This design was run with a modified .lib file in place of the original IHP SG13G2 PDK's. Gate delays, capacitances and power were changed (see the excerpt below), so these are not the results of the original IHP SG13G2. The PDK's .lef, .gds and wire RC files are unchanged.

**config.mk**
```make
export PLATFORM = ihp-sg13g2
export DESIGN_NAME = fifo_rd_stream
export DESIGN_NICKNAME = d
export VERILOG_FILES = /design/src/rtl/fifo_rd_stream_pkg.sv /design/src/rtl/stream_skid_buf.sv /design/src/rtl/fifo_rd_stream.sv
export SDC_FILE = /design/constraint.sdc
export NUM_CORES = 1
export LEC_CHECK = 0
export ABC_CLOCK_PERIOD_IN_PS = 900
export BUFFER_PORTS_ARGS = -buffer_cell sg13g2_buf_2
export CELL_PAD_IN_SITES_DETAIL_PLACEMENT = 2
export CELL_PAD_IN_SITES_GLOBAL_PLACEMENT = 2
export CORE_AREA = 18 18 81 84
export DETAILED_ROUTE_END_ITERATION = 6
export DIE_AREA = 0 0 99 102
export GPL_TIMING_DRIVEN = 0
export LIB_FILES = /design/modified/sg13g2_stdcell_typ_1p20V_25C.lib
export PLACE_DENSITY_LB_ADDON = 0.1
export RECOVER_POWER = 25
export REMOVE_ABC_BUFFERS = 1
export SLEW_MARGIN = 20
export SYNTH_ARGS = -nofsm -noshare
export SYNTH_HDL_FRONTEND = slang
export SYNTH_SLANG_ARGS = --single-unit
export TNS_END_PERCENT = 10
```
**constraint.sdc**
```tcl
create_clock -name clk -period 0.9 [get_ports clk]
set_input_delay 0.045 -clock clk [delete_from_list [all_inputs] [get_ports clk]]
set_output_delay 0.045 -clock clk [all_outputs]
set_load 0.03 [all_outputs]
```
**src/rtl/fifo_rd_stream_pkg.sv**
```systemverilog
// Shared constants for the SyncFIFO read-side stream adapter (buffer FSM encodings, buffer depth).
// Optional m_last burst marking is enabled by defining FIFO_RD_STREAM_LAST_EN.
package fifo_rd_stream_pkg;

    // Encodings equal the number of buffered words, so the state doubles as the count.
    localparam logic [1:0] S_EMPTY = 2'd0;
    localparam logic [1:0] S_ONE   = 2'd1;
    localparam logic [1:0] S_TWO   = 2'd2;

    localparam int FRS_BUF_DEPTH = 2;

endpackage

```
**src/rtl/stream_skid_buf.sv**
```systemverilog
// Two-entry in-order output buffer for fifo_rd_stream; slot0 always holds the oldest word.
// Handshake: a word leaves when valid_o & pop_i; push_i is only raised when a free slot is guaranteed.
module stream_skid_buf
    import fifo_rd_stream_pkg::*;
#(
    parameter int WIDTH = 4
) (
    input  logic             clk,
    input  logic             srst,
    input  logic             push_i,
    input  logic [WIDTH-1:0] push_data_i,
    input  logic             pop_i,
    output logic             valid_o,
    output logic [WIDTH-1:0] data_o,
    output logic [1:0]       state_o
);

    logic [1:0]       state_q, state_d;
    logic [WIDTH-1:0] slot0_q, slot0_d;
    logic [WIDTH-1:0] slot1_q, slot1_d;

    always_comb begin
        state_d = state_q;
        slot0_d = slot0_q;
        slot1_d = slot1_q;
        case (state_q)
            S_EMPTY: begin
                if (push_i) begin
                    slot0_d = push_data_i;
                    state_d = S_ONE;
                end
            end
            S_ONE: begin
                if (push_i && pop_i) begin
                    slot0_d = push_data_i;
                end else if (push_i) begin
                    slot1_d = push_data_i;
                    state_d = S_TWO;
                end else if (pop_i) begin
                    state_d = S_EMPTY;
                end
            end
            S_TWO: begin
                if (pop_i) begin
                    slot0_d = slot1_q;
                    state_d = S_ONE;
                end
            end
            default: state_d = S_EMPTY;
        endcase
    end

    always_ff @(posedge clk) begin
        if (srst) begin
            state_q <= S_EMPTY;
            slot0_q <= '0;
            slot1_q <= '0;
        end else begin
            state_q <= state_d;
            slot0_q <= slot0_d;
            slot1_q <= slot1_d;
        end
    end

    // The read-credit rule upstream must never deliver a word into a full buffer.
    assert property (@(posedge clk) disable iff (srst) !(push_i && state_q == S_TWO));

    assign valid_o = (state_q != S_EMPTY);
    assign data_o  = slot0_q;
    assign state_o = state_q;

endmodule

```
**src/rtl/fifo_rd_stream.sv**
```systemverilog
// Read-side adapter from a SyncFIFO (1-clk read latency) to a valid/ready stream with a 2-word prefetch.
// Define FIFO_RD_STREAM_LAST_EN to build the burst counter that drives m_last; otherwise m_last is 0.
module fifo_rd_stream
    import fifo_rd_stream_pkg::*;
#(
    parameter int WIDTH = 4,
    parameter int BURST = 4
) (
    input  logic             clk,
    input  logic             srst,
    input  logic             f_empty,
    output logic             f_rden,
    input  logic [WIDTH-1:0] f_rddata,
    output logic             m_valid,
    input  logic             m_ready,
    output logic [WIDTH-1:0] m_data,
    output logic             m_last
);

    logic       inflight_q, inflight_d;
    logic [1:0] buf_state;
    logic [1:0] occ;
    logic       pop;

    if (BURST < 1) begin : g_burst_check
        $error("fifo_rd_stream: BURST must be at least 1");
    end

    stream_skid_buf #(
        .WIDTH(WIDTH)
    ) u_buf (
        .clk         (clk),
        .srst        (srst),
        .push_i      (inflight_q),
        .push_data_i (f_rddata),
        .pop_i       (pop),
        .valid_o     (m_valid),
        .data_o      (m_data),
        .state_o     (buf_state)
    );

    assign pop = m_valid & m_ready;
    // Words already owned by this block: buffered ones plus the one the FIFO is returning now.
    assign occ = buf_state + {1'b0, inflight_q};
    assign f_rden = ~f_empty & ((occ < 2'(FRS_BUF_DEPTH)) | ((occ == 2'(FRS_BUF_DEPTH)) & pop));
    assign inflight_d = f_rden;

    always_ff @(posedge clk) begin
        if (srst) begin
            inflight_q <= 1'b0;
        end else begin
            inflight_q <= inflight_d;
        end
    end

`ifdef FIFO_RD_STREAM_LAST_EN
    localparam int CW = $clog2(BURST + 1);

    logic [CW-1:0] beat_q, beat_d;
    logic          at_end;

    assign at_end = (beat_q == CW'(BURST - 1));

    always_comb begin
        beat_d = beat_q;
        if (pop) begin
            beat_d = at_end ? '0 : beat_q + CW'(1);
        end
    end

    always_ff @(posedge clk) begin
        if (srst) begin
            beat_q <= '0;
        end else begin
            beat_q <= beat_d;
        end
    end

    assign m_last = m_valid & at_end;
`else
    assign m_last = 1'b0;
`endif

endmodule
```
**ihp-sg13g2_excerpts/config.mk**
```make
# Excerpt of ihp-sg13g2/config.mk
# The design's config.mk overrides what is set with ?=.
export DONT_USE_CELLS += \
sg13g2_lgcp_1 \
sg13g2_sighold \
sg13g2_slgcp_1 \
sg13g2_dfrbp_2
export CORE_MARGIN ?= 17.5
export PLACE_DENSITY ?= 0.65
export MIN_ROUTING_LAYER    ?= Metal2
export MAX_ROUTING_LAYER    ?= Metal5
```
**ihp-sg13g2_excerpts/tech.lef**
```lef
# Excerpt of ihp-sg13g2/lef/sg13g2_tech.lef
LAYER Metal1
  TYPE ROUTING ;
  DIRECTION HORIZONTAL ;
  PITCH 0.42 ;
  WIDTH 0.16 ;
END Metal1
LAYER Metal2
  TYPE ROUTING ;
  DIRECTION VERTICAL ;
  PITCH 0.48 ;
  WIDTH 0.20 ;
END Metal2
LAYER Metal3
  TYPE ROUTING ;
  DIRECTION HORIZONTAL ;
  PITCH 0.42 ;
  WIDTH 0.20 ;
END Metal3
LAYER Metal4
  TYPE ROUTING ;
  DIRECTION VERTICAL ;
  PITCH 0.48 ;
  WIDTH 0.20 ;
END Metal4
LAYER Metal5
  TYPE ROUTING ;
  DIRECTION HORIZONTAL ;
  PITCH 0.42 ;
  WIDTH 0.20 ;
END Metal5
# Excerpt of ihp-sg13g2/lef/sg13g2_stdcell.lef
SITE CoreSite
  CLASS CORE ;
  SIZE 0.48 BY 3.78 ;
END CoreSite
```
**ihp-sg13g2_excerpts/setRC.tcl**
```tcl
# Excerpt of ihp-sg13g2/setRC.tcl
# Resistance in kohm and capacitance in pF, per um of wire. Final timing uses extracted values instead.
set_layer_rc -layer Metal2 -resistance 2.53519E-03 -capacitance 1.69121E-04
set_layer_rc -layer Metal3 -resistance 1.54329E-03 -capacitance 1.82832E-04
set_layer_rc -layer Metal4 -resistance 6.31424E-04 -capacitance 1.66454E-04
set_layer_rc -layer Metal5 -resistance 6.84051E-04 -capacitance 8.57431E-05
set_wire_rc -signal -resistance 2.07259E-03 -capacitance 1.73072E-04
set_wire_rc -clock -resistance 2.48603E-03 -capacitance 1.44812E-04
```
**ihp-sg13g2_excerpts/modified/cells.lib**
```liberty
/* Modified .lib (not the original IHP SG13G2 values) */
/* An excerpt, not the whole library; the values are the modified ones that the flow read. Cells:
   for some kinds of gate, the type with the most instances after synthesis of the first run. It
   also covers part of the worst setup path after layout of the first run. Delay tables are given
   for some arcs of that path, cut to the rows and columns near its slews and loads. Of an arc's
   conditions, only those that set its delay on the path are kept. The other tables are samples, cut
   to their first index points. Everything else is left out. */
/* /design/modified/sg13g2_stdcell_typ_1p20V_25C.lib (modified) */
library (sg13g2_stdcell_typ_1p20V_25C) {
  delay_model : table_lookup;
  capacitive_load_unit (1,pf);
  leakage_power_unit : "1pW";
  time_unit : "1ns";
  voltage_unit : "1V";
  input_threshold_pct_fall : 50;
  input_threshold_pct_rise : 50;
  nom_voltage : 1.2;
  output_threshold_pct_fall : 50;
  output_threshold_pct_rise : 50;
  slew_lower_threshold_pct_fall : 20;
  slew_lower_threshold_pct_rise : 20;
  slew_upper_threshold_pct_fall : 80;
  slew_upper_threshold_pct_rise : 80;
  power_lut_template (POWER_7x7ds1) {
    variable_1 : input_transition_time;
    variable_2 : total_output_net_capacitance;
  }
  lu_table_template (TIMING_DELAY_7x7ds1) {
    variable_1 : input_net_transition;
    variable_2 : total_output_net_capacitance;
  }
  power_lut_template (passive_POWER_7x1ds1) {
    variable_1 : input_transition_time;
  }
  cell (sg13g2_a21oi_1) {
    area : 9.072;
    cell_leakage_power : 207.203;
    pin (Y) {
      direction : "output";
      function : "!((A1*A2)+B1)";
    }
    pin (A1) {
      direction : "input";
      capacitance : 0.00274267;
    }
    pin (A2) {
      direction : "input";
      capacitance : 0.00277504;
    }
    pin (B1) {
      direction : "input";
      capacitance : 0.00261924;
    }
  }
  cell (sg13g2_a221oi_1) {
    area : 14.5152;
    pin (Y) {
      direction : "output";
      function : "!((A1*A2)+(B1*B2)+C1)";
      timing () {
        related_pin : "A2";
        timing_sense : negative_unate;
        timing_type : combinational;
        when : "(A1 * B1 * !B2 * !C1)";
        cell_rise (TIMING_DELAY_7x7ds1) {
          index_1 ("0.0186, 0.0966");
          index_2 ("0.001, 0.0234");
          values ( \
            "0.0984554, 0.264172", \
            "0.123577, 0.290336" \
          );
        }
      }
    }
    pin (A1) {
      direction : "input";
      capacitance : 0.00269956;
    }
    pin (A2) {
      direction : "input";
      capacitance : 0.00273225;
    }
    pin (B1) {
      direction : "input";
      capacitance : 0.00266132;
    }
    pin (B2) {
      direction : "input";
      capacitance : 0.00274874;
    }
    pin (C1) {
      direction : "input";
      capacitance : 0.00259887;
    }
  }
  cell (sg13g2_buf_1) {
    area : 7.2576;
    cell_leakage_power : 185.333;
    pin (X) {
      direction : "output";
      function : "A";
    }
    pin (A) {
      direction : "input";
      capacitance : 0.00212759;
    }
  }
  cell (sg13g2_buf_2) {
    area : 9.072;
    pin (X) {
      direction : "output";
      function : "A";
      timing () {
        related_pin : "A";
        timing_sense : positive_unate;
        timing_type : combinational;
        cell_rise (TIMING_DELAY_7x7ds1) {
          index_1 ("0.0966, 0.174");
          index_2 ("0.001, 0.0468");
          values ( \
            "0.0766769, 0.135073", \
            "0.0965411, 0.156152" \
          );
        }
      }
    }
    pin (A) {
      direction : "input";
      capacitance : 0.0024621;
    }
  }
  cell (sg13g2_dfrbpq_1) {
    area : 48.9888;
    cell_leakage_power : 658.566;
    pin (Q) {
      direction : "output";
      function : "IQ";
    }
    pin (CLK) {
      direction : "input";
      capacitance : 0.00329592;
      internal_power () {
        rise_power (passive_POWER_7x1ds1) {
          index_1 ("0.0186, 0.0966, 0.174");
          values ( \
            "0.00938978, 0.00906142, 0.00908386" \
          );
        }
      }
    }
    pin (D) {
      direction : "input";
      capacitance : 0.00168935;
    }
    pin (RESET_B) {
      direction : "input";
      capacitance : 0.00605313;
    }
    ff (IQ,IQN) {
      clear : "RESET_B'";
      clocked_on : "CLK";
      next_state : "D";
    }
  }
  cell (sg13g2_dfrbpq_2) {
    area : 50.8032;
    pin (Q) {
      direction : "output";
      function : "IQ";
      timing () {
        related_pin : "CLK";
        timing_sense : non_unate;
        timing_type : rising_edge;
        cell_rise (TIMING_DELAY_7x7ds1) {
          index_1 ("0.0186, 0.0966");
          index_2 ("0.001, 0.0468, 0.078");
          values ( \
            "0.137333, 0.196181, 0.231899", \
            "0.168123, 0.226964, 0.262655" \
          );
        }
      }
    }
    pin (CLK) {
      direction : "input";
      capacitance : 0.00330708;
    }
    pin (D) {
      direction : "input";
      capacitance : 0.0016937;
    }
    pin (RESET_B) {
      direction : "input";
      capacitance : 0.00610556;
    }
    ff (IQ,IQN) {
      clear : "RESET_B'";
      clocked_on : "CLK";
      next_state : "D";
    }
  }
  cell (sg13g2_inv_1) {
    area : 5.4432;
    cell_leakage_power : 86.3144;
    pin (Y) {
      direction : "output";
      function : "!(A)";
      timing () {
        related_pin : "A";
        timing_sense : negative_unate;
        timing_type : combinational;
        cell_rise (TIMING_DELAY_7x7ds1) {
          index_1 ("0.0186, 0.0966");
          index_2 ("0.001, 0.0234, 0.039");
          values ( \
            "0.0150122, 0.0619747, 0.09354", \
            "0.0290784, 0.0929867, 0.12581" \
          );
        }
      }
    }
    pin (A) {
      direction : "input";
      capacitance : 0.00321154;
    }
  }
  cell (sg13g2_mux2_1) {
    area : 18.144;
    cell_leakage_power : 305.46;
    pin (X) {
      direction : "output";
      function : "(!S*A0)+(S*A1)";
      timing () {
        related_pin : "A0";
        timing_sense : positive_unate;
        timing_type : combinational;
        cell_rise (TIMING_DELAY_7x7ds1) {
          index_1 ("0.0186, 0.0966");
          index_2 ("0.001, 0.0234, 0.039");
          values ( \
            "0.0723191, 0.136964, 0.177597", \
            "0.104828, 0.169777, 0.210499" \
          );
        }
      }
      internal_power () {
        related_pin : "S";
        rise_power (POWER_7x7ds1) {
          index_1 ("0.0186, 0.0966");
          index_2 ("0.001, 0.0234");
          values ( \
            "0.00508299, 0.00529613", \
            "0.00503184, 0.00523417" \
          );
        }
      }
    }
    pin (A0) {
      direction : "input";
      capacitance : 0.00383716;
    }
    pin (A1) {
      direction : "input";
      capacitance : 0.00398076;
    }
    pin (S) {
      direction : "input";
      capacitance : 0.00696943;
    }
  }
  cell (sg13g2_nand2_1) {
    area : 7.2576;
    cell_leakage_power : 137.305;
    pin (Y) {
      direction : "output";
      function : "!(A*B)";
    }
    pin (A) {
      direction : "input";
      capacitance : 0.00354969;
    }
    pin (B) {
      direction : "input";
      capacitance : 0.00366309;
    }
  }
  cell (sg13g2_nand2b_2) {
    area : 14.5152;
    pin (Y) {
      direction : "output";
      function : "!(!A_N*B)";
      timing () {
        related_pin : "A_N";
        timing_sense : positive_unate;
        timing_type : combinational;
        cell_rise (TIMING_DELAY_7x7ds1) {
          index_1 ("0.0186, 0.0966");
          index_2 ("0.001, 0.0468, 0.078");
          values ( \
            "0.0448143, 0.0899118, 0.118648", \
            "0.0708272, 0.11634, 0.14509" \
          );
        }
      }
    }
    pin (A_N) {
      direction : "input";
      capacitance : 0.00270561;
    }
    pin (B) {
      direction : "input";
      capacitance : 0.00690726;
    }
  }
  cell (sg13g2_nor2_1) {
    area : 7.2576;
    cell_leakage_power : 166.676;
    pin (Y) {
      direction : "output";
      function : "!(A+B)";
      timing () {
        related_pin : "A";
        timing_sense : negative_unate;
        timing_type : combinational;
        cell_rise (TIMING_DELAY_7x7ds1) {
          index_1 ("0.0186, 0.0966, 0.174");
          index_2 ("0.001, 0.0234");
          values ( \
            "0.0348168, 0.143521", \
            "0.0544568, 0.169353", \
            "0.0651284, 0.191893" \
          );
        }
      }
    }
    pin (A) {
      direction : "input";
      capacitance : 0.00346638;
    }
    pin (B) {
      direction : "input";
      capacitance : 0.00332773;
    }
  }
  cell (sg13g2_o21ai_1) {
    area : 9.072;
    cell_leakage_power : 122.841;
    pin (Y) {
      direction : "output";
      function : "!((A1+A2)*B1)";
      timing () {
        related_pin : "A2";
        timing_sense : negative_unate;
        timing_type : combinational;
        cell_fall (TIMING_DELAY_7x7ds1) {
          index_1 ("0.0186, 0.0966");
          index_2 ("0.001, 0.0234, 0.039");
          values ( \
            "0.0361766, 0.122979, 0.182031", \
            "0.0575604, 0.155242, 0.215056" \
          );
        }
      }
      internal_power () {
        related_pin : "B1";
        rise_power (POWER_7x7ds1) {
          index_1 ("0.0186, 0.0966");
          index_2 ("0.001, 0.0234");
          values ( \
            "0.00107021, 0.00139475", \
            "0.000973288, 0.00124559" \
          );
        }
      }
    }
    pin (A1) {
      direction : "input";
      capacitance : 0.00316926;
    }
    pin (A2) {
      direction : "input";
      capacitance : 0.00314016;
    }
    pin (B1) {
      direction : "input";
      capacitance : 0.00301705;
    }
  }
  cell (sg13g2_tiehi) {
    area : 7.2576;
    cell_leakage_power : 59.2274;
    pin (L_HI) {
      direction : "output";
      function : "1";
    }
  }
}
```
# results with the modified .lib
### Yosys cells after proc, flatten, opt, wreduce, memory -nomap -nowiden

Cells that the tools add are included.

* output and inout bits: 7
* register bits: 11
* logic and storage cells: 37

* add/subtract/negate cells: 1
* equality and inequality tests: 8
* mux-type cells: 10
* reduce and logical (&&, ||, !) cells: 7
* bitwise gates (word level): 6
* order comparisons: 1

Operator list (count)
* $mux W4: 3
* $pmux W4 S3: 1
* $mux W2: 5
* $reduce_and A4 Y1: 2
* $ne A2 B2 Y1 const B: 3
* $pmux W2 S3: 1
* $eq A2 B2 Y1 const B: 2
* $and A1 B1 Y1: 3
* $ne A3 B3 Y1 const B: 1
* $reduce_and A3 Y1: 1
* $reduce_bool A3 Y1: 1
* $add A2 B1 Y2: 1
* $eq A2 B1 Y1 const B: 1
* $logic_not A2 Y1: 1
* $lt A2 B2 Y1 const B: 1
* $ne A2 B1 Y1 const B: 1
* $not A1 Y1: 2
* $reduce_bool A2 Y1: 1
* $logic_and A1 B1 Y1: 1
* $or A1 B1 Y1: 1

### Depth between registers and ports, before layout

Gate-level depths: netlist of the first run.

* depth in word-level cells: 6
* mapped depth: 6

### Cells and area by module

From an unflattened synthesis of the first run, not the netlist that was laid out.

* cell total of the unflattened synthesis: 65
* area total of the unflattened synthesis: 1114.0 um^2

Modules (own cells, without submodules)
* stream_skid_buf: times used 1, cells each 53, area an instance 947.1 um^2
* fifo_rd_stream: times used 1, cells each 12, area an instance 166.9 um^2

### Worst setup path after synthesis of the first run

Ideal clock, no wire load.

* path type: flip-flop to flip-flop
* start: register u_buf.state_q[1], in the netlist u_buf.state_o[1]
* end: register inflight_q
* period minus slack after synthesis: 888 ps
* library setup time: 101 ps
* cell stages (with the launch flop): 6
* required time: 799 ps
* arrival time: 788 ps
* setup slack: 12 ps
* path through: dfrbpq_1 > buf_8 > nand2b_2 > o21ai_1 > a221oi_1 > nor2b_1

* word-level cells in the longest chain between the ends: 5

RTL lines
* from (decl): RTL line stream_skid_buf.sv:18 `logic [1:0] state_q, state_d;`
* from (signal assigned): RTL line stream_skid_buf.sv:59 `state_q <= state_d;`
* $add A2 B1 Y2 / $reduce_bool A2 Y1 (equally long branches): RTL line fifo_rd_stream.sv:44, stream_skid_buf.sv:68
* $eq A2 B2 Y1 / $and A1 B1 Y1 (equally long branches): RTL line fifo_rd_stream.sv:45, fifo_rd_stream.sv:42
* $and A1 B1 Y1: RTL line fifo_rd_stream.sv:45 `assign f_rden = ~f_empty & ((occ < 2'(FRS_BUF_DEPTH)) | ((occ == 2'(FRS_BUF_DEPTH)) & pop));`
* $or A1 B1 Y1 *: RTL line fifo_rd_stream.sv:45
* $and A1 B1 Y1 *: RTL line fifo_rd_stream.sv:45
* named net f_rden: RTL line fifo_rd_stream.sv:12 `output logic f_rden,`
* to (signal assigned): RTL line fifo_rd_stream.sv:52 `inflight_q <= inflight_d;`
* to (decl): RTL line fifo_rd_stream.sv:20 `logic inflight_q, inflight_d;`

The timed path passes the listed nets; every way through them passes the cells marked *.
A chain may end at the register's enable or synchronous reset.

### Worst setup path after layout of the first run

* start: register u_buf.state_q[1], in the netlist u_buf.state_o[1]
* end: output port f_rden

* word-level cells in the longest chain between the ends: 5

RTL lines (RTL line)
* $add A2 B1 Y2 / $reduce_bool A2 Y1 (equally long branches): fifo_rd_stream.sv:44, stream_skid_buf.sv:68
* $eq A2 B2 Y1 / $and A1 B1 Y1 (equally long branches): fifo_rd_stream.sv:45, fifo_rd_stream.sv:42
* $and A1 B1 Y1: fifo_rd_stream.sv:45
* $or A1 B1 Y1 *: fifo_rd_stream.sv:45
* $and A1 B1 Y1 *: fifo_rd_stream.sv:45
* to (decl): fifo_rd_stream.sv:12

Every way passes the cells marked *; elsewhere a longest branch is shown, timed or not.

### Use of the excerpt's cells after synthesis of the first run

Instances and area
* dfrbpq_1: count 11, total area 538.9 um^2
* nor2_1: count 7, total area 50.8 um^2
* o21ai_1: count 6, total area 54.4 um^2
* nand2_1: count 6, total area 43.5 um^2
* mux2_1: count 5, total area 90.7 um^2
* a21oi_1: count 5, total area 45.4 um^2
* buf_1: count 2, total area 14.5 um^2
* inv_1: count 2, total area 10.9 um^2
* a221oi_1: count 1, total area 14.5 um^2
* nand2b_2: count 1, total area 14.5 um^2
* tiehi: count 1, total area 7.3 um^2
* types not in the excerpt (9): count 20, total area 246.7 um^2
* all cells: count 67, total area 1132.1 um^2

### Worst setup path after layout of the first run, arc by arc

Extracted parasitics: loads include the wires, and delays are computed at the effective capacitance, not at the whole load.

* path type: flip-flop to output port
* launch clock arrival: 0.1426 ns

Arcs
* dfrbpq_2: pins CLK to Q, transitions rise to rise, input wire delay 0.0000 ns, input slew 0.0669 ns, fanout 6, load 0.0293 pF, cell delay 0.1927 ns, arrival at the output 0.3353 ns
* nand2b_2: pins A_N to Y, transitions rise to rise, input wire delay 0.0002 ns, input slew 0.0578 ns, fanout 6, load 0.0303 pF, cell delay 0.0867 ns, arrival at the output 0.4222 ns
* o21ai_1: pins A2 to Y, transitions rise to fall, input wire delay 0.0003 ns, input slew 0.0533 ns, fanout 1, load 0.0039 pF, cell delay 0.0575 ns, arrival at the output 0.4800 ns
* a221oi_1: pins A2 to Y, transitions fall to rise, input wire delay 0.0000 ns, input slew 0.0428 ns, fanout 2, load 0.0068 pF, cell delay 0.1496 ns, arrival at the output 0.6296 ns
* buf_2: pins A to X, transitions rise to rise, input wire delay 0.0001 ns, input slew 0.1253 ns, fanout 1, load 0.0328 pF, cell delay 0.1246 ns, arrival at the output 0.7542 ns

* arrival time: 0.7547 ns
* required time: 0.8550 ns
* setup slack: 0.1003 ns

# results with the modified .lib
==> impl_metrics.tcl, run 1 <==
set metrics [dict create \
    wire_length_of_the_first_global_routing_pass_microns 3390 \
    synth-seq-area-share_pct 47.6 \
    finalNetCount 101 \
    insertedDiodeCount 0 \
    drcViolationCount 0 \
    placementRows 17 \
    post-route-min-period_ps 800 \
    insertion_delay_ps 140 \
    layout-area-overhead-vs-synth_pct 18.1 \
    p_leak_nw 178 \
    hold_crit_class "primary input to flop" \
    startpoint_to_endpoint_class_of_the_critical_path "flop to output port" \
    antenna_found_initial 0 \
    place.gp.congestion 0.457 \
    grt_pass1_vias 539 \
    floorplan.die.width_microns 99 \
    clk_pin_slew_worst_paths_ps 70 \
    timing.final.setup_violations 0 \
    syn-cell-area_sq_mm 0.00113 \
    timing_worst_slew_pin_value_ps 185 \
    status "completed" \
    tapcell.inserted 0 \
    final_layout_size_suffix_gt1_share_pct 26.1 \
    yosys.area.top_type_share_pct 47.6 \
    p_total_mw 0.967 \
    cp_launch_type "flop" \
    post-synth-top-area-cell "sg13g2_dfrbpq_1" \
    die-area_sq_mm 0.0101 \
    root_buffer "sg13g2_buf_2" \
    dp_hpwl_microns 1610 \
    drt-initial-drc-count 35 \
    cts_buffers 3 \
    synth-warning-count 1 \
    drt-pass1-iter-count 4 \
    global_route.usage.metal4_pct 0 \
    start_util_pct 28.2 \
    clock_sinks 11 \
    ant_nets 0 \
    path_buf_inv 1 \
    max-vdd-ir-drop_v 0.00263 \
    yosys-top-cells-count "sg13g2_dfrbpq_1, sg13g2_nor2_1, sg13g2_nand2_1, sg13g2_o21ai_1" \
    worst_ep_arrival_time_ps 750 \
    synth_top_cells_by_area "sg13g2_dfrbpq_1, sg13g2_mux2_1, sg13g2_nor3_2, sg13g2_o21ai_1, sg13g2_nor2_1" \
    grt_max_degree 9 \
    fp.dieH_microns 102 \
    globalRoutemetal3Util_pct 4.98 \
    max_stage_delay_ps 190 \
    placed_cells 87 \
    design.portCount 15 \
    fmaxAchievable_mhz 1250 \
    skew_ps 2.06 \
    avgViaCountPerCell 5.18 \
    synth_register_bits 11 \
    max-slew-margin-rel_pct 92.6 \
    worstSetupEndpointType "output port" \
    grt.metal2_usage_pct 8.37 \
    reg2reg_depth 5 \
    cts.htree.levels 1 \
    max-cap-violations 0 \
    grt_most_used_layer "Metal2" \
    grt_usage_pct 3.25 \
    timing_max_transition_violations_final 0 \
    finalCritPeriodShare_pct 88.9 \
    globalRouteOverflowTotal 0 \
    synth.lib_cells_used.distinct 20 \
    critical_path_depth_in_cells 4 \
    crit_slowest_cell "sg13g2_dfrbpq_2" \
    leading_cell_type_by_number_of_instances_after_synthesis "sg13g2_dfrbpq_1" \
    power.density_cell_area_mw_per_mm2 723 \
    worst-path-max-fanout 6 \
    numPortBuffers 13 \
    critPathTopFamily "compound AO/OA/AOI/OAI gates" \
    detailroute.via_count 477 \
    cts_max_path_buffers 2 \
    unrepaired_setup_endpoints_after_global_routing "no" \
    synthesis.area_per_instance_sq_um 16.9 \
    cts_tree "done" \
    drt-total-wl_microns 2120 \
    synth_ff_type "sg13g2_dfrbpq_1" \
    critical_path_required_ps 850 \
    timing.hold.worst_path_depth 2 \
    post_synth_inst_count 67 \
    routed_wire_length_per_instance_microns 23.0 \
    path_cells "nand2b_2 -> o21ai_1 -> a221oi_1 -> buf_2" \
    total_count_of_hold_check_failures_in_the_final_report 0 \
    pins_over_their_fanout_limit 0 \
    core-area_sq_mm 0.00401 \
    layout.cells.non_filler 92 \
]
==> cell usage in the layout (no fill, tap or decap), types with 5 or more instances in the layout <==
cell type / count
sg13g2_buf_1: 5
sg13g2_buf_2: 12
sg13g2_o21ai_1: 6
sg13g2_a21oi_1: 5
sg13g2_dfrbpq_1: 10
sg13g2_mux2_1: 5
sg13g2_nor2_1: 7
sg13g2_nand2_1: 6
sg13g2_tiehi: 11
==> per-stage QoR <==
| step | hold WS, ps | setup TNS [ps] | setup WS, ps | utilization (%) | area (sq um) |
|---|---|---|---|---|---|
| after floorplan | 88.6 | 0 | 14.3 | - | 1150 |
| after global placement | 187 | -86.0 | -22.9 | 31.7 | 1270 |
| after detailed placement | 173 | -120 | -33.3 | 31.9 | 1280 |
| after CTS | 10.2 | 0 | 49.5 | 33.5 | 1340 |
| after global routing | 1.88 | 0 | 14.9 | 33.3 | 1340 |
| final | 13.7 | 0 | 100 | 33.3 | 1340 |
==> report_power, final <==
group	switching, mW	internal [mW]
sequential	0.0136	0.583
clock	0.128	0.108
combinational	0.0840	0.0505
total	0.225	0.742
==> flip-flops by register name, summed over array words and instances, names as in the netlist <==
signal         flops
u_buf.state_o      2
u_buf.data_o       4
inflight_q         1
u_buf.slot1_q      4
==> cell families after synthesis <==
| group | count (synthesis) | share of synthesized area (%) |
|---|---|---|
| multiplexers | 5 | 8.01 |
| AO/OA/AOI/OAI | 14 | 12.0 |
| other | 2 | 1.28 |
| flip-flops | 11 | 47.6 |
| buffers and inverters | 6 | 5.61 |
| AND/OR/NAND/NOR | 29 | 25.5 |
==> per-layer routing <==
metal	share of wire, %	routed length, microns	vias to the layer above
Metal5	0	0	-
Metal4	0.57	12	0
Metal3	44	931	4
Metal2	55	1170	202
Metal1	-	-	271
==> final cells by class <==
class,instances,area [sq um]
clock buffers,4,41.7
multi-input cells,48,515
fillers,295,2670
repair buffers,15,142
tie cells,12,87.1
inverters,2,10.9
flip-flops and latches,11,541
==> final timing paths <==
check | startpoint | endpoint | slack, ps
worst max-delay path | u_buf.state_o[1] | f_rden | 100
worst min register to register | u_buf.data_o[3] | u_buf.data_o[3] | 250
worst max register to register | inflight_q | u_buf.data_o[2] | 160
worst min-delay path | srst | u_buf.slot1_q[0] | 10
==> repair_timing <==
| item | in CTS | in global routing |
|---|---|---|
| cloned | 0 | 0 |
| setup buffers | 1 | 0 |
| endpoints found under the setup margin | 4 | 1 |
| pin swaps | 1 | 0 |
| hold buffers | 0 | 0 |
| gates resized for setup | 0 | 1 |
No activity file was read; power rests on OpenSTA's default activity.
==> run 2, diff against run 1 <==
==> constraint.sdc (replaced) <==
create_clock -name clk -period 0.9 [get_ports clk]
set_input_delay 0.045 -clock clk [delete_from_list [all_inputs] [get_ports clk]]
set_output_delay 0.045 -clock clk [all_outputs]
set_load 0.005 [all_outputs]
# results with the modified .lib
==> run 2 against run 1 <==
  * Cell count unchanged
  * Non-clock buffer count unchanged
  * Critical path depth unchanged
  * Worst hold slack gained 2.0 ps
  * Sequential power about the same
  * Via count increased by 0.63%
  * Sequential share of layout area decreased by 0.081 points
  * Final area decreased by 0.14%
  * Fmax shrank 0.52%
  * Highest routed layer unchanged
==> impl_metrics.tcl, run 2 (synthesis gave the netlist of run 1 again) <==
set metrics [dict create \
    layout.cells.non_filler 92 \
    worst_ep_arrival_time_ps 760 \
    place.gp.congestion 0.457 \
    pins_over_their_fanout_limit 0 \
    drcViolationCount 0 \
    area_of_combinational_cells_with_multiple_inputs_sq_um 515 \
    grt_usage_pct 3.25 \
    fp.dieH_microns 102 \
    psw_mw 0.201 \
    cts-hold-fix-buffers 0 \
    p_total_mw 0.942 \
    avgViaCountPerCell 5.22 \
    crit_slowest_cell "sg13g2_dfrbpq_1" \
    routed_wire_length_per_instance_microns 23.0 \
    insertedDiodeCount 0 \
    tapcell.inserted 0 \
    comb_power_share_pct 11.8 \
    detailroute.via_count 480 \
    cts_max_path_buffers 2 \
    netSwitchingFraction_pct 21.3 \
    worst-path-max-fanout 6 \
    cts.htree.levels 1 \
    insertion_delay_ps 140 \
    numPortBuffers 13 \
    drt-total-wl_microns 2120 \
    drt-initial-drc-count 35 \
    grt_most_used_layer "Metal2" \
    crit-reg2reg-capture "u_buf.data_o[0]" \
    min_from "srst" \
    final_layout_size_suffix_gt1_share_pct 25.0 \
    power.density_cell_area_mw_per_mm2 706 \
    worst_r2r_startpoint "u_buf.state_o[1]" \
    unrepaired_setup_endpoints_after_global_routing "no" \
    timing.hold.worst_path_depth 2 \
    path_cells "nand2b_2 -> o21ai_1 -> a221oi_1 -> buf_2" \
    post-route-min-period_ps 804 \
    placed_cells 87 \
    mostFrequentLayoutCells "sg13g2_buf_2, sg13g2_dfrbpq_1, sg13g2_tiehi" \
    wire_length_of_the_first_global_routing_pass_microns 3390 \
    placementRows 17 \
    post-cts-setup-buffers 1 \
    dp_hpwl_microns 1610 \
    post_cts_resized 0 \
    globalRoutemetal3Util_pct 4.98 \
    ant_nets 0 \
    floorplan.die.width_microns 99 \
    globalRouteOverflowTotal 0 \
    internal_power_mw 0.741 \
    worst-r2r-setup-slack_ps 120 \
    start_util_pct 28.2 \
    clock_network_fraction_of_design_power_pct 24.8 \
    drt-pass1-iter-count 4 \
    layout.area.seq_sq_um 539 \
    grt_max_degree 9 \
    antenna_found_initial 0 \
    max-cap-violations 0 \
    hold_crit_class "primary input to flop" \
    skew_ps 0.423 \
    critical_path_required_ps 850 \
    fillCellCount 295 \
    global_route.usage.metal4_pct 0 \
    finalNetCount 101 \
    core-area_sq_mm 0.00401 \
    clock_sinks 11 \
    cts_buffers 3 \
    cts_tree "done" \
    startpoint_to_endpoint_class_of_the_critical_path "flop to output port" \
    cp_launch_type "flop" \
    design.portCount 15 \
    reg2reg_depth 5 \
    finalCritPeriodShare_pct 89.3 \
    worstSetupEndpointType "output port" \
    clk_pin_slew_worst_paths_ps 60 \
    total_count_of_hold_check_failures_in_the_final_report 0 \
    seq_power_share_pct 63.3 \
    status "completed" \
    p_leak_nw 178 \
    die-area_sq_mm 0.0101 \
    fmaxAchievable_mhz 1240 \
    grt_pass1_vias 539 \
    max_stage_delay_ps 220 \
    root_buffer "sg13g2_buf_2" \
    timing.final.setup_violations 0 \
    final_common_cell "sg13g2_buf_2" \
    layout-area-overhead-vs-synth_pct 17.9 \
    hold-path-endpoint "u_buf.slot1_q[0]" \
    timing_worst_slew_pin_value_ps 182 \
    max-vdd-ir-drop_v 0.00257 \
    timing_max_transition_violations_final 0 \
    grt.metal2_usage_pct 8.37 \
    max-slew-margin-rel_pct 92.7 \
]
[run 2: changes by cell type in the layout (fill, tap and decap cells not counted)]
cell	change
sg13g2_dfrbpq_2	-1
sg13g2_dfrbpq_1	+1
[run 2: worst max-delay path by stage]
stage / from / depth (start not counted) / to
2_1_floorplan: u_buf.state_o[1] / 4 / u_buf.data_o[0]
6_report: u_buf.state_o[1] / 4 / f_rden
5_1_grt: u_buf.state_o[1] / 4 / f_rden
3_3_place_gp: u_buf.state_o[1] / 4 / u_buf.data_o[2]
3_5_place_dp: u_buf.state_o[1] / 4 / u_buf.data_o[0]
4_1_cts: u_buf.state_o[1] / 4 / f_rden
[run 2: per-layer routing]
metal   vias up  routed length (microns)
Metal4        0                       12
Metal2      205                     1180
Metal1      271                        -
Metal5        -                        0
Metal3        4                      928
[run 2: power by group through the flow]
stage               clock network, mW  logic (mW)  registers (mW)
global placement                    0       0.104           0.607
floorplan                           0      0.0573           0.606
global route                    0.271       0.127           0.598
finish                          0.234       0.112           0.597
CTS                             0.246       0.117           0.597
detailed placement                  0       0.108           0.608
[run 2: cell type report]
cell class | count | area share, %
Inverter | 2 | 0.815
Tie cell | 12 | 6.52
Timing Repair Buffer | 15 | 10.6
Multi-Input combinational cell | 48 | 38.6
Clock buffer | 4 | 3.12
Sequential cell | 11 | 40.4
[run 2: per-stage QoR]
step	hold slack (ps)	TNS [ps]	util (%)	worst slack, ps	cell area [sq um]
2_1_floorplan	88.6	0	-	117	1150
3_3_place_gp	187	-86.0	31.7	-22.9	1270
3_5_place_dp	173	-120	31.9	-33.3	1280
4_1_cts	10.2	0	33.5	82.0	1340
5_1_grt	1.87	0	33.3	8.92	1340
6_report	15.6	0	33.3	96.1	1340
[run 2: worst max-delay path: cells and delay by family, from the launching register on]
kind                   cells  cell delay (ps)
AND/OR/NAND/NOR            1              100
buffers and inverters      1               90
flip-flops                 1              220
AO/OA/AOI/OAI              2              210
==> run 3, diff against run 2 <==
--- a/config.mk
+++ b/config.mk
@@ -5,7 +5,8 @@
 export SDC_FILE = /design/constraint.sdc
 export NUM_CORES = 1
 export LEC_CHECK = 0
-export ABC_CLOCK_PERIOD_IN_PS = 900
+export ABC_AREA = 1
+export ABC_CLOCK_PERIOD_IN_PS = 800
 export BUFFER_PORTS_ARGS = -buffer_cell sg13g2_buf_2
 export CELL_PAD_IN_SITES_DETAIL_PLACEMENT = 2
 export CELL_PAD_IN_SITES_GLOBAL_PLACEMENT = 2
==> constraint.sdc (replaced) <==
create_clock -name clk -period 0.8 [get_ports clk]
set_input_delay 0.04 -clock clk [delete_from_list [all_inputs] [get_ports clk]]
set_output_delay 0.04 -clock clk [all_outputs]
set_load 0.005 [all_outputs]
# results with the modified .lib
==> run 3 against run 2 <==
  * Critical path depth up 3
  * Via count up 13%
  * Utilization up 2.3 points
  * Worst hold slack better by 14 ps
  * Flip-flop and latch count unchanged
  * Setup slack better by 7.2 ps
  * Routed wire length up 4.6%
  * Total power up 9.2%
  * Sequential power up 11%
  * Global-route usage up 0.23 points
  * Synthesized cell count up 39%
  * Sequential share of layout area down 2.4 points
  * Critical path type is now flop to flop
==> impl_metrics.tcl, run 3 <==
set metrics [dict create \
    mostFrequentLayoutCells "sg13g2_nand2_1, sg13g2_nor2_1, sg13g2_buf_2" \
    core-area_sq_mm 0.00401 \
    grt_usage_pct 3.48 \
    timing.critical_path.from "u_buf.state_o[1]" \
    start_util_pct 29.2 \
    place.gp.congestion 0.458 \
    dp_worst_slack_ps 36.9 \
    globalRouteOverflowTotal 0 \
    cp_common_cell "sg13g2_nand2_2" \
    placementRows 17 \
    skew_ps 1.24 \
    wire_length_of_the_first_global_routing_pass_microns 3760 \
    root_buffer "sg13g2_buf_2" \
    clk_pin_slew_worst_paths_ps 60 \
    grt_max_degree 9 \
    cts_buffers 3 \
    cts.htree.levels 1 \
    area_of_combinational_cells_with_multiple_inputs_sq_um 510 \
    hold_crit_class "primary input to flop" \
    power.density_cell_area_mw_per_mm2 722 \
    ant_nets 0 \
    cp_launch_type "flop" \
    antenna_found_initial 0 \
    reg2reg_depth 7 \
    synth_register_bits 11 \
    synth.lib_cells_used.distinct 16 \
    synth_ff_type "sg13g2_dfrbpq_1" \
    worstSetupEndpointType "flop" \
    total_count_of_hold_check_failures_in_the_final_report 0 \
    fin_tns_setup_ps 0 \
    yosys-top-cells-count "sg13g2_nand2_1, sg13g2_nor2_1, sg13g2_dfrbpq_1" \
    routed_wire_length_per_instance_microns 18.2 \
    insertion_delay_ps 140 \
    timing_max_transition_violations_final 0 \
    finalNetCount 131 \
    critPathTopFamily "simple AND/OR/NAND/NOR gates" \
    post-synth-top-area-cell "sg13g2_dfrbpq_1" \
    max-vdd-ir-drop_v 0.00378 \
    design.portCount 15 \
    synth-seq-area-share_pct 46.0 \
    clock_sinks 11 \
    path_buf_inv 1 \
    cts_max_path_buffers 2 \
    numPortBuffers 13 \
    post_synth_inst_count 93 \
    leading_cell_type_by_number_of_instances_after_synthesis "sg13g2_nand2_1" \
    status "completed" \
    synthesis.area_per_instance_sq_um 12.6 \
    postLayoutSetupSlackWorst_ps 103 \
    fillCellCount 301 \
    cts_tree "done" \
    placed_cells 116 \
    dp_hpwl_microns 1780 \
    pins_over_their_fanout_limit 0 \
    max-cap-violations 0 \
    syn-cell-area_sq_mm 0.00117 \
    avgViaCountPerCell 4.44 \
    drt-pass1-iter-count 3 \
    fp.dieH_microns 102 \
    p_leak_nw 173 \
    timing.hold.worst_path_depth 4 \
    max_stage_delay_ps 210 \
    worst_r2r_startpoint "u_buf.state_o[1]" \
    synth_top_cells_by_area "sg13g2_dfrbpq_1, sg13g2_nand2_1, sg13g2_nor2_1, sg13g2_inv_1, sg13g2_nand2_2" \
    critical_path_depth_in_cells 7 \
    layout-area-overhead-vs-synth_pct 21.9 \
    drt-total-wl_microns 2220 \
    fmaxAchievable_mhz 1440 \
    min_from "f_empty" \
    grt_pass1_vias 627 \
    layout.area.seq_sq_um 541 \
    timing_worst_slew_pin_value_ps 171 \
    max-slew-margin-rel_pct 93.2 \
    drt-initial-drc-count 19 \
    critical_path_required_ps 850 \
    floorplan.die.width_microns 99 \
    synth-warning-count 1 \
    tapcell.inserted 0 \
    final_common_cell "sg13g2_nand2_1" \
    final_layout_size_suffix_gt1_share_pct 19.7 \
    crit_slowest_cell "sg13g2_dfrbpq_2" \
    finalCritPeriodShare_pct 87.1 \
    detailroute.via_count 542 \
    timing.final.setup_violations 0 \
    worst_ep_arrival_time_ps 750 \
    drcViolationCount 0 \
    insertedDiodeCount 0 \
    startpoint_to_endpoint_class_of_the_critical_path "flop to flop" \
    path_cells "nand2_2 -> nand2_2 -> nand2_2 -> buf_1 -> nand2_1 -> nand2_1 -> nor2_1" \
    post-route-min-period_ps 697 \
    worst-path-max-fanout 8 \
    yosys.area.top_type_share_pct 46.0 \
    die-area_sq_mm 0.0101 \
    layout.cells.non_filler 122 \
    unrepaired_setup_endpoints_after_global_routing "no" \
]
## run 3: cell types whose count changed in the layout (fill, tap and decap cells not counted), sizes merged, moves of 3 or more
cell,previous run,this run
nand3,0,3
nand2,6,37
o21ai,6,0
nor3,5,0
nor2,7,17
a21oi,5,0
nor2b,6,0
inv,2,14
mux2,5,0
## run 3: timing repair
item	4_1_cts	5_1_grt
setup endpoints to repair	0	9
setup buffers	0	1
gates resized for setup	0	1
hold endpoints to repair	1	0
hold buffers	1	0
## run 3: worst paths after layout
path	slack, ps	endpoint
max reg2reg	100	u_buf.data_o[3]
min reg2reg	270	u_buf.data_o[1]
min	30	inflight_q
max	100	u_buf.data_o[3]
## run 3: tightest hold or removal path, cell delays in order
cell and delay [ps]:
sg13g2_buf_2 40, sg13g2_inv_1 30, sg13g2_nand3_1 30, sg13g2_inv_1 20
## run 3: per-stage QoR
stage               cell area, sq um  utilization (%)  hold WS, ps  power [mW]
floorplan                       1230                -         89.2       0.732
global placement                1340             33.5          153       0.773
detailed placement              1360             33.9          154       0.779
CTS                             1420             35.3         23.8        1.05
global route                    1430             35.6         20.7        1.09
finish                          1430             35.6         29.7        1.03
## run 3: where the power goes
group | internal (mW) | switching (mW) | total (mW)
Combinational | 0.0409 | 0.0641 | 0.105
Sequential | 0.651 | 0.0104 | 0.661
Clock | 0.122 | 0.141 | 0.263
## run 3: cell families (layout without fill, tap and decap cells)
family	Yosys count	in the layout	share of synthesized area, %
buf+inv	16	35	9.15
simple gates	63	63	42.3
xor+xnor	1	1	1.24
other cells	2	12	1.24
flops	11	11	46.0
## run 3: layer usage
layer | up-vias | track usage [%] | wire length [microns]
Metal1 | 325 | - | -
Metal2 | 217 | 9.36 | 1310
Metal3 | 0 | 5.02 | 906
Metal4 | 0 | 0 | 0
Metal5 | - | 0 | 0
## run 3: cell type report
type | instances | share of cell area (%)
Clock buffer | 4 | 2.93
Multi-Input combinational cell | 64 | 35.8
Sequential cell | 11 | 37.9
Timing Repair Buffer | 17 | 10.9
Tie cell | 12 | 6.11
Inverter | 14 | 6.36
